--- config.mk ---
export PLATFORM = ihp-sg13g2
export DESIGN_NAME = octree_cmd_dispatch
export DESIGN_NICKNAME = d
export VERILOG_FILES = /design/src/rtl/octree_pkg.sv /design/src/rtl/octree_cmd_fifo.sv /design/src/rtl/octree_cmd_dispatch.sv
export SDC_FILE = /design/constraint.sdc
export NUM_CORES = 1
export LEC_CHECK = 0
export BUFFER_PORTS_ARGS = -buffer_cell sg13g2_buf_1
export CAP_MARGIN = 10
export CELL_PAD_IN_SITES_DETAIL_PLACEMENT = 2
export CELL_PAD_IN_SITES_GLOBAL_PLACEMENT = 2
export CORE_ASPECT_RATIO = 0.75
export CORE_MARGIN = 20
export CORE_UTILIZATION = 40
export DETAILED_ROUTE_END_ITERATION = 8
export HOLD_SLACK_MARGIN = 0.08
export PLACE_DENSITY = 0.76
export SYNTH_ARGS = -nofsm -noshare
export SYNTH_HDL_FRONTEND = slang
export SYNTH_SLANG_ARGS = --single-unit
--- constraint.sdc ---
create_clock -name clk -period 1.31 [get_ports clk]
set_input_delay 0.1965 -clock clk [delete_from_list [all_inputs] [get_ports clk]]
set_output_delay 0.1965 -clock clk [all_outputs]
set_load 0.05 [all_outputs]
--- src/rtl/octree_pkg.sv ---
// rtl/octree_pkg.sv - shared opcodes, widths and command record for the Octree command path
package octree_pkg;

    localparam logic [2:0] OP_SEARCH = 3'b001;
    localparam logic [2:0] OP_UPDATE = 3'b010;

    localparam int POS_W   = 12;
    localparam int FEAT_W  = 64;
    localparam int COORD_W = 16;
    localparam int DIM     = 3;

    typedef struct packed {
        logic [2:0]                    ctrl;
        logic [POS_W-1:0]              pos_encode;
        logic [FEAT_W-1:0]             feature;
        logic [DIM-1:0][COORD_W-1:0]   cam_pos;
    } octree_cmd_t;

    function automatic logic is_legal_op(input logic [2:0] op);
        return (op == OP_SEARCH) || (op == OP_UPDATE);
    endfunction

endpackage

--- src/rtl/octree_cmd_fifo.sv ---
// rtl/octree_cmd_fifo.sv - synchronous command FIFO with extra-MSB full/empty pointers
module octree_cmd_fifo
    import octree_pkg::*;
#(
    parameter int DEPTH = 4
) (
    input  logic        clk,
    input  logic        rst,
    input  logic        push,
    input  octree_cmd_t push_data,
    input  logic        pop,
    output octree_cmd_t pop_data,
    output logic        full,
    output logic        empty
);

    localparam int AW = $clog2(DEPTH);

    octree_cmd_t   mem [DEPTH];
    logic [AW:0]   wr_ptr;
    logic [AW:0]   rd_ptr;

    assign empty    = (wr_ptr == rd_ptr);
    assign full     = (wr_ptr[AW] != rd_ptr[AW]) && (wr_ptr[AW-1:0] == rd_ptr[AW-1:0]);
    assign pop_data = mem[rd_ptr[AW-1:0]];

    // Storage carries no reset; only the pointers define what is valid.
    always_ff @(posedge clk) begin
        if (push && !full) begin
            mem[wr_ptr[AW-1:0]] <= push_data;
        end
    end

    always_ff @(posedge clk) begin
        if (rst) begin
            wr_ptr <= '0;
            rd_ptr <= '0;
        end else begin
            if (push && !full) begin
                wr_ptr <= wr_ptr + 1'b1;
            end
            if (pop && !empty) begin
                rd_ptr <= rd_ptr + 1'b1;
            end
        end
    end

endmodule

--- src/rtl/octree_cmd_dispatch.sv ---
// rtl/octree_cmd_dispatch.sv - in-order command issue to Octree with search credit throttling and tagged results
module octree_cmd_dispatch
    import octree_pkg::*;
#(
    parameter int DEPTH   = 4,
    parameter int MAX_OUT = 2,
    parameter int TAG_W   = 4
) (
    input  logic                          clk,
    input  logic                          rst,
    input  logic                          host_valid,
    output logic                          host_ready,
    input  logic [2:0]                    host_ctrl,
    input  logic [POS_W-1:0]              host_pos_encode,
    input  logic [FEAT_W-1:0]             host_feature,
    input  logic [DIM-1:0][COORD_W-1:0]   host_cam_pos,
    output logic                          oct_req_valid,
    input  logic                          oct_req_ready,
    output logic [2:0]                    oct_ctrl,
    output logic [POS_W-1:0]              oct_pos_encode,
    output logic [FEAT_W-1:0]             oct_feature,
    output logic [DIM-1:0][COORD_W-1:0]   oct_cam_pos,
    input  logic                          oct_rsp_valid,
    output logic                          oct_rsp_ready,
    input  logic [FEAT_W-1:0]             oct_rsp_feature,
    output logic                          rsp_valid,
    input  logic                          rsp_ready,
    output logic [FEAT_W-1:0]             rsp_feature,
    output logic [TAG_W-1:0]              rsp_tag,
    output logic [3:0]                    outstanding,
    output logic                          err_illegal,
    output logic                          err_unexp
);

    octree_cmd_t    push_cmd;
    octree_cmd_t    head;
    logic           full;
    logic           empty;
    logic           accept;
    logic           push;
    logic           head_is_search;
    logic           issue;
    logic           search_issue;
    logic           rsp_accept;
    logic           good_rsp;
    logic           unexp_rsp;
    logic [TAG_W-1:0] rsp_cnt;

    assign push_cmd = '{ctrl: host_ctrl, pos_encode: host_pos_encode,
                        feature: host_feature, cam_pos: host_cam_pos};

    assign host_ready = !full;
    assign accept     = host_valid && host_ready;
    assign push       = accept && is_legal_op(host_ctrl);

    octree_cmd_fifo #(.DEPTH(DEPTH)) u_fifo (
        .clk       (clk),
        .rst       (rst),
        .push      (push),
        .push_data (push_cmd),
        .pop       (issue),
        .pop_data  (head),
        .full      (full),
        .empty     (empty)
    );

    // Only legal opcodes are queued, so a non-search head is always an update.
    assign head_is_search = (head.ctrl == OP_SEARCH);
    assign oct_req_valid  = !empty && (!head_is_search || (outstanding < 4'(MAX_OUT)));
    assign oct_ctrl       = head.ctrl;
    assign oct_pos_encode = head.pos_encode;
    assign oct_feature    = head.feature;
    assign oct_cam_pos    = head.cam_pos;

    assign issue        = oct_req_valid && oct_req_ready;
    assign search_issue = issue && head_is_search;

    assign oct_rsp_ready = !rsp_valid || rsp_ready;
    assign rsp_accept    = oct_rsp_valid && oct_rsp_ready;
    assign good_rsp      = rsp_accept && (outstanding != 4'd0);
    assign unexp_rsp     = rsp_accept && (outstanding == 4'd0);

    // Credit gating keeps the counter within 0..MAX_OUT, so it cannot wrap.
    always_ff @(posedge clk) begin
        if (rst) begin
            outstanding <= 4'd0;
        end else if (search_issue && !good_rsp) begin
            outstanding <= outstanding + 4'd1;
        end else if (good_rsp && !search_issue) begin
            outstanding <= outstanding - 4'd1;
        end
    end

    always_ff @(posedge clk) begin
        if (rst) begin
            rsp_valid   <= 1'b0;
            rsp_feature <= '0;
            rsp_tag     <= '0;
            rsp_cnt     <= '0;
        end else if (good_rsp) begin
            rsp_valid   <= 1'b1;
            rsp_feature <= oct_rsp_feature;
            rsp_tag     <= rsp_cnt;
            rsp_cnt     <= rsp_cnt + 1'b1;
        end else if (rsp_ready) begin
            rsp_valid   <= 1'b0;
        end
    end

    always_ff @(posedge clk) begin
        if (rst) begin
            err_illegal <= 1'b0;
            err_unexp   <= 1'b0;
        end else begin
            if (accept && !is_legal_op(host_ctrl)) begin
                err_illegal <= 1'b1;
            end
            if (unexp_rsp) begin
                err_unexp <= 1'b1;
            end
        end
    end

endmodule

==> results.json <==
{
  "groute.usage.overall": 0.0956,
  "tritoncts": "done",
  "layout_worst_path_cycle_share": 1.13,
  "die_height_um": 340,
  "slowest_stage": "mux4_1",
  "post_synth_num_cell_types": 29,
  "final-hold-violation-count": 0,
  "insertedDiodeCount": 0,
  "critical_path_class": "reg2out",
  "cell_area_after_technology_mapping_um2": 48000,
  "irDropWorstVdd_v": 0.0195,
  "clock_sink_count": 595,
  "netlist.area_leader.share": 0.607,
  "timing.rr.start": "u_fifo.rd_ptr[0]",
  "violations": "max-fanout violations, negative setup slack",
  "min_from": "host_feature[28]",
  "netSwitchingPower_mw": 14.1,
  "cts_made_buffers": 92,
  "cts.reportedPaths.clkPinSlew_ns": 0.03,
  "final.setup_skew_ns": 0.00852,
  "synth_top_area_cell": "dfrbpq_1",
  "syn_to_final_growth_pct": 47.4,
  "ff_latch_area_um2": 29200,
  "dp.final_hpwl_um": 79400,
  "required_ns": 1.11,
  "rsz0062_at_grt": "yes",
  "timing.hold.worst_endpoint": "u_fifo.mem[3][76]",
  "initial_utilization": 0.407,
  "core_area_um2": 118000,
  "yosys_register_bits": 595,
  "topRoutingLayerUsed": "Metal4",
  "proportion_of_total_power_due_to_net_switching": 0.230,
  "internal_power_mw": 47.2,
  "ys_dominant_reg_cell": "dfrbpq_1",
  "worstPathBufferInverterCount": 3,
  "drc_errors": 0,
  "io_pins": 402,
  "synth_warn": 1,
  "cp.arrival_ns": 1.28,
  "post_synth.cell_area_avg_um2": 29.1,
  "power-per-cell-area_nw_per_um2": 867,
  "post-route-worst-setup-slack_ns": -0.167,
  "synth_cells": 1650,
  "finalSetupViolCount": 567,
  "drtIter0Drc": 719,
  "die_area_um2": 150000,
  "finalWorstPathRequiredPeriod_ns": 1.48,
  "grt_pass1_wl_um": 166000,
  "drtPass1Iterations": 4,
  "tightestPinTransition_ns": 0.290,
  "yosysSeqAreaShare": 0.607,
  "critPathTopFamily": "multiplexers",
  "die_width_um": 440,
  "vias": 17589,
  "first_global_vias": 20114,
  "fmaxAchievable_mhz": 677,
  "share_of_post_route_cells_with_drive_strength_above_1": 0.155,
  "post_detailed_route_via_to_cell_ratio": 5.66,
  "grt_antenna_before_repair": 0,
  "fill_cells": 5873,
  "gp_congestion": 0.556,
  "end_kind": "primary output",
  "route.metal4.wl_um": 1070,
  "leakage_nw": 3640,
  "regToRegEndpoint": "u_fifo.mem[3][124]",
  "clockPowerShare": 0.269,
  "cts-root-to-sink-buffers": 3,
  "power.share.combinational": 0.242,
  "number_of_max_fanout_violations_in_the_final_report": 1,
  "ctsRootBufferMaster": "buf_16",
  "worst_hold_path_cell_count": 2,
  "yosys-top-cells-area": "dfrbpq_1 (61%), mux2_1 (19%), mux4_1 (10%), nand2_1 (2.2%), buf_16 (1.9%)",
  "hold_path_class": "in2reg",
  "dp_cells": 2757,
  "critPathLaunchType": "register",
  "routedLengthmetal2_um": 70900,
  "ant_nets": 0,
  "multi_input_area_um2": 16500,
  "cpPeakStageDelay_ns": 0.30,
  "placement_row_count": 78,
  "slew_headroom": 0.884,
  "number_of_standard_cells_in_the_layout_taps_in_and_fillers_out": 3106,
  "grt-ovfl-total": 0,
  "nWellTaps": 0,
  "status": "finished with violations",
  "ff2ff_setup_slack_ns": -0.14,
  "cap_viol_max_count": 0,
  "timing.critical_path.fanout_max": 6,
  "place.port_buffers": 401,
  "rr_worst_depth": 10,
  "route.metal3.wl_um": 44300,
  "cts-htree-levels": 4,
  "report.final.slew_viol_count": 0,
  "dp_slack_ns": -0.247,
  "seq_power_share": 0.489,
  "wirelength_um": 116000,
  "worstPathCellList": "buf_16, buf_1, mux4_1, nor2b_2, a21oi_2, buf_8",
  "wl_per_cell_um": 37.4,
  "design.final.nets": 3299,
  "clk_latency_ns": 0.34,
  "grt_max_degree": 17
}
[cell usage in the layout (no fill, tap or decap)]
| cell | synthesis | routed |
|---|---|---|
| a21o_1 | 1 | 1 |
| a21oi_1 | 76 | 74 |
| a21oi_2 | 0 | 2 |
| a221oi_1 | 2 | 2 |
| and2_1 | 7 | 7 |
| and4_1 | 1 | 1 |
| buf_1 | 28 | 342 |
| buf_16 | 20 | 228 |
| buf_2 | 27 | 35 |
| buf_4 | 19 | 9 |
| buf_8 | 33 | 191 |
| dfrbpq_1 | 595 | 588 |
| dfrbpq_2 | 0 | 7 |
| dlygate4sd3_1 | 0 | 184 |
| inv_1 | 9 | 8 |
| inv_2 | 0 | 1 |
| mux2_1 | 502 | 502 |
| mux4_1 | 127 | 127 |
| nand2_1 | 144 | 142 |
| nand2_2 | 0 | 2 |
| nand2b_1 | 1 | 1 |
| nand3_1 | 4 | 4 |
| nand3b_1 | 2 | 2 |
| nand4_1 | 5 | 5 |
| nor2_1 | 16 | 16 |
| nor2b_1 | 4 | 1 |
| nor2b_2 | 0 | 3 |
| nor3_1 | 3 | 2 |
| nor3_2 | 0 | 1 |
| nor4_2 | 0 | 2 |
| o21ai_1 | 5 | 5 |
| or2_1 | 1 | 1 |
| or3_1 | 2 | 1 |
| or3_2 | 0 | 1 |
| tiehi | 1 | 595 |
| xnor2_1 | 6 | 6 |
| xor2_1 | 7 | 7 |
[stage by stage]
step,power [mW],area (um^2),util,hold slack (ns),TNS [ns]
CTS,61.1,68200,0.578,0.0813,-31.64
global route,63.2,70800,0.600,0.0914,-104.82
floorplan,37.8,52300,-,0.254,-2.28
finish,61.3,70800,0.600,0.134,-34.07
detailed placement,43.8,58400,0.496,0.269,-61.41
global placement,43.4,58400,0.496,0.264,-61.91
[final cells by class]
class / count / area share
multi-input cells: 918 / 0.233
inverters: 9 / 0.000718
repair buffers: 891 / 0.231
flip-flops and latches: 595 / 0.412
clock buffers: 98 / 0.0628
tie cells: 595 / 0.0610
[sequential cells by signal, indices dropped and copies added (netlist names), 3 cells and up, named ones only]
name	count
u_fifo.rd_ptr	3
rsp_feature	64
rsp_cnt	4
outstanding	4
u_fifo.mem	508
rsp_tag	4
u_fifo.wr_ptr	3
[power by group through the flow]
| stage | registers (mW) | clock network, mW | logic, mW |
|---|---|---|---|
| 6_report | 30.0 | 16.5 | 14.9 |
| 2_1_floorplan | 30.5 | 0 | 7.34 |
| 3_3_place_gp | 29.9 | 0 | 13.5 |
| 4_1_cts | 29.9 | 16.6 | 14.5 |
| 5_1_grt | 30.2 | 17.4 | 15.6 |
| 3_5_place_dp | 30.1 | 0 | 13.7 |
[how the worst max path moves through the flow]
stage	slack, ns	depth (start not counted)	endpoint
after floorplan	-0.04	5	oct_feature[26]
after global placement	-0.25	9	u_fifo.mem[3][32]
after detailed placement	-0.25	9	u_fifo.mem[3][30]
after CTS	-0.27	5	oct_feature[50]
after global routing	-0.29	5	oct_feature[15]
final	-0.17	6	oct_req_valid
[repair_timing]
action,in CTS,in global routing
endpoints found under the setup margin,496,675
pin swaps,10,4
hold buffers,184,0
setup buffers,35,40
hold endpoints to repair,531,0
gates resized for setup,171,188
[kinds of logic (layout without fill, tap and decap cells)]
family	Yosys count	in the layout	synth area share
compound gates	84	84	0.0162
xor+xnor	13	13	0.00393
buf+inv	136	998	0.0512
flops	595	595	0.607
mux	629	629	0.291
other cells	1	595	0.000151
simple gates	192	192	0.0309
[worst reg2reg max path: stages, from the launching register on]
cell and delay, ns:
dfrbpq_2 0.19, xor2_1 0.14, or3_2 0.16, buf_1 0.10, nand4_1 0.13, buf_2 0.14, buf_16 0.10, buf_2 0.09
buf_8 0.07, buf_8 0.07, mux2_1 0.13
[routing by layer]
layer	global-route usage	up-vias
Metal5	0	-
Metal4	0.000502	0
Metal3	0.135	108
Metal2	0.259	8533
Metal1	-	8948
[cell usage after synthesis (3+ instances only)]
cell type,number
nor2_1,16
buf_4,19
nand3_1,4
buf_2,27
buf_1,28
nor2b_1,4
xnor2_1,6
buf_16,20
buf_8,33
xor2_1,7
nand2_1,144
mux4_1,127
a21oi_1,76
nand4_1,5
nor3_1,3
o21ai_1,5
dfrbpq_1,595
mux2_1,502
and2_1,7
inv_1,9
Power figures use the tool's default switching activity.
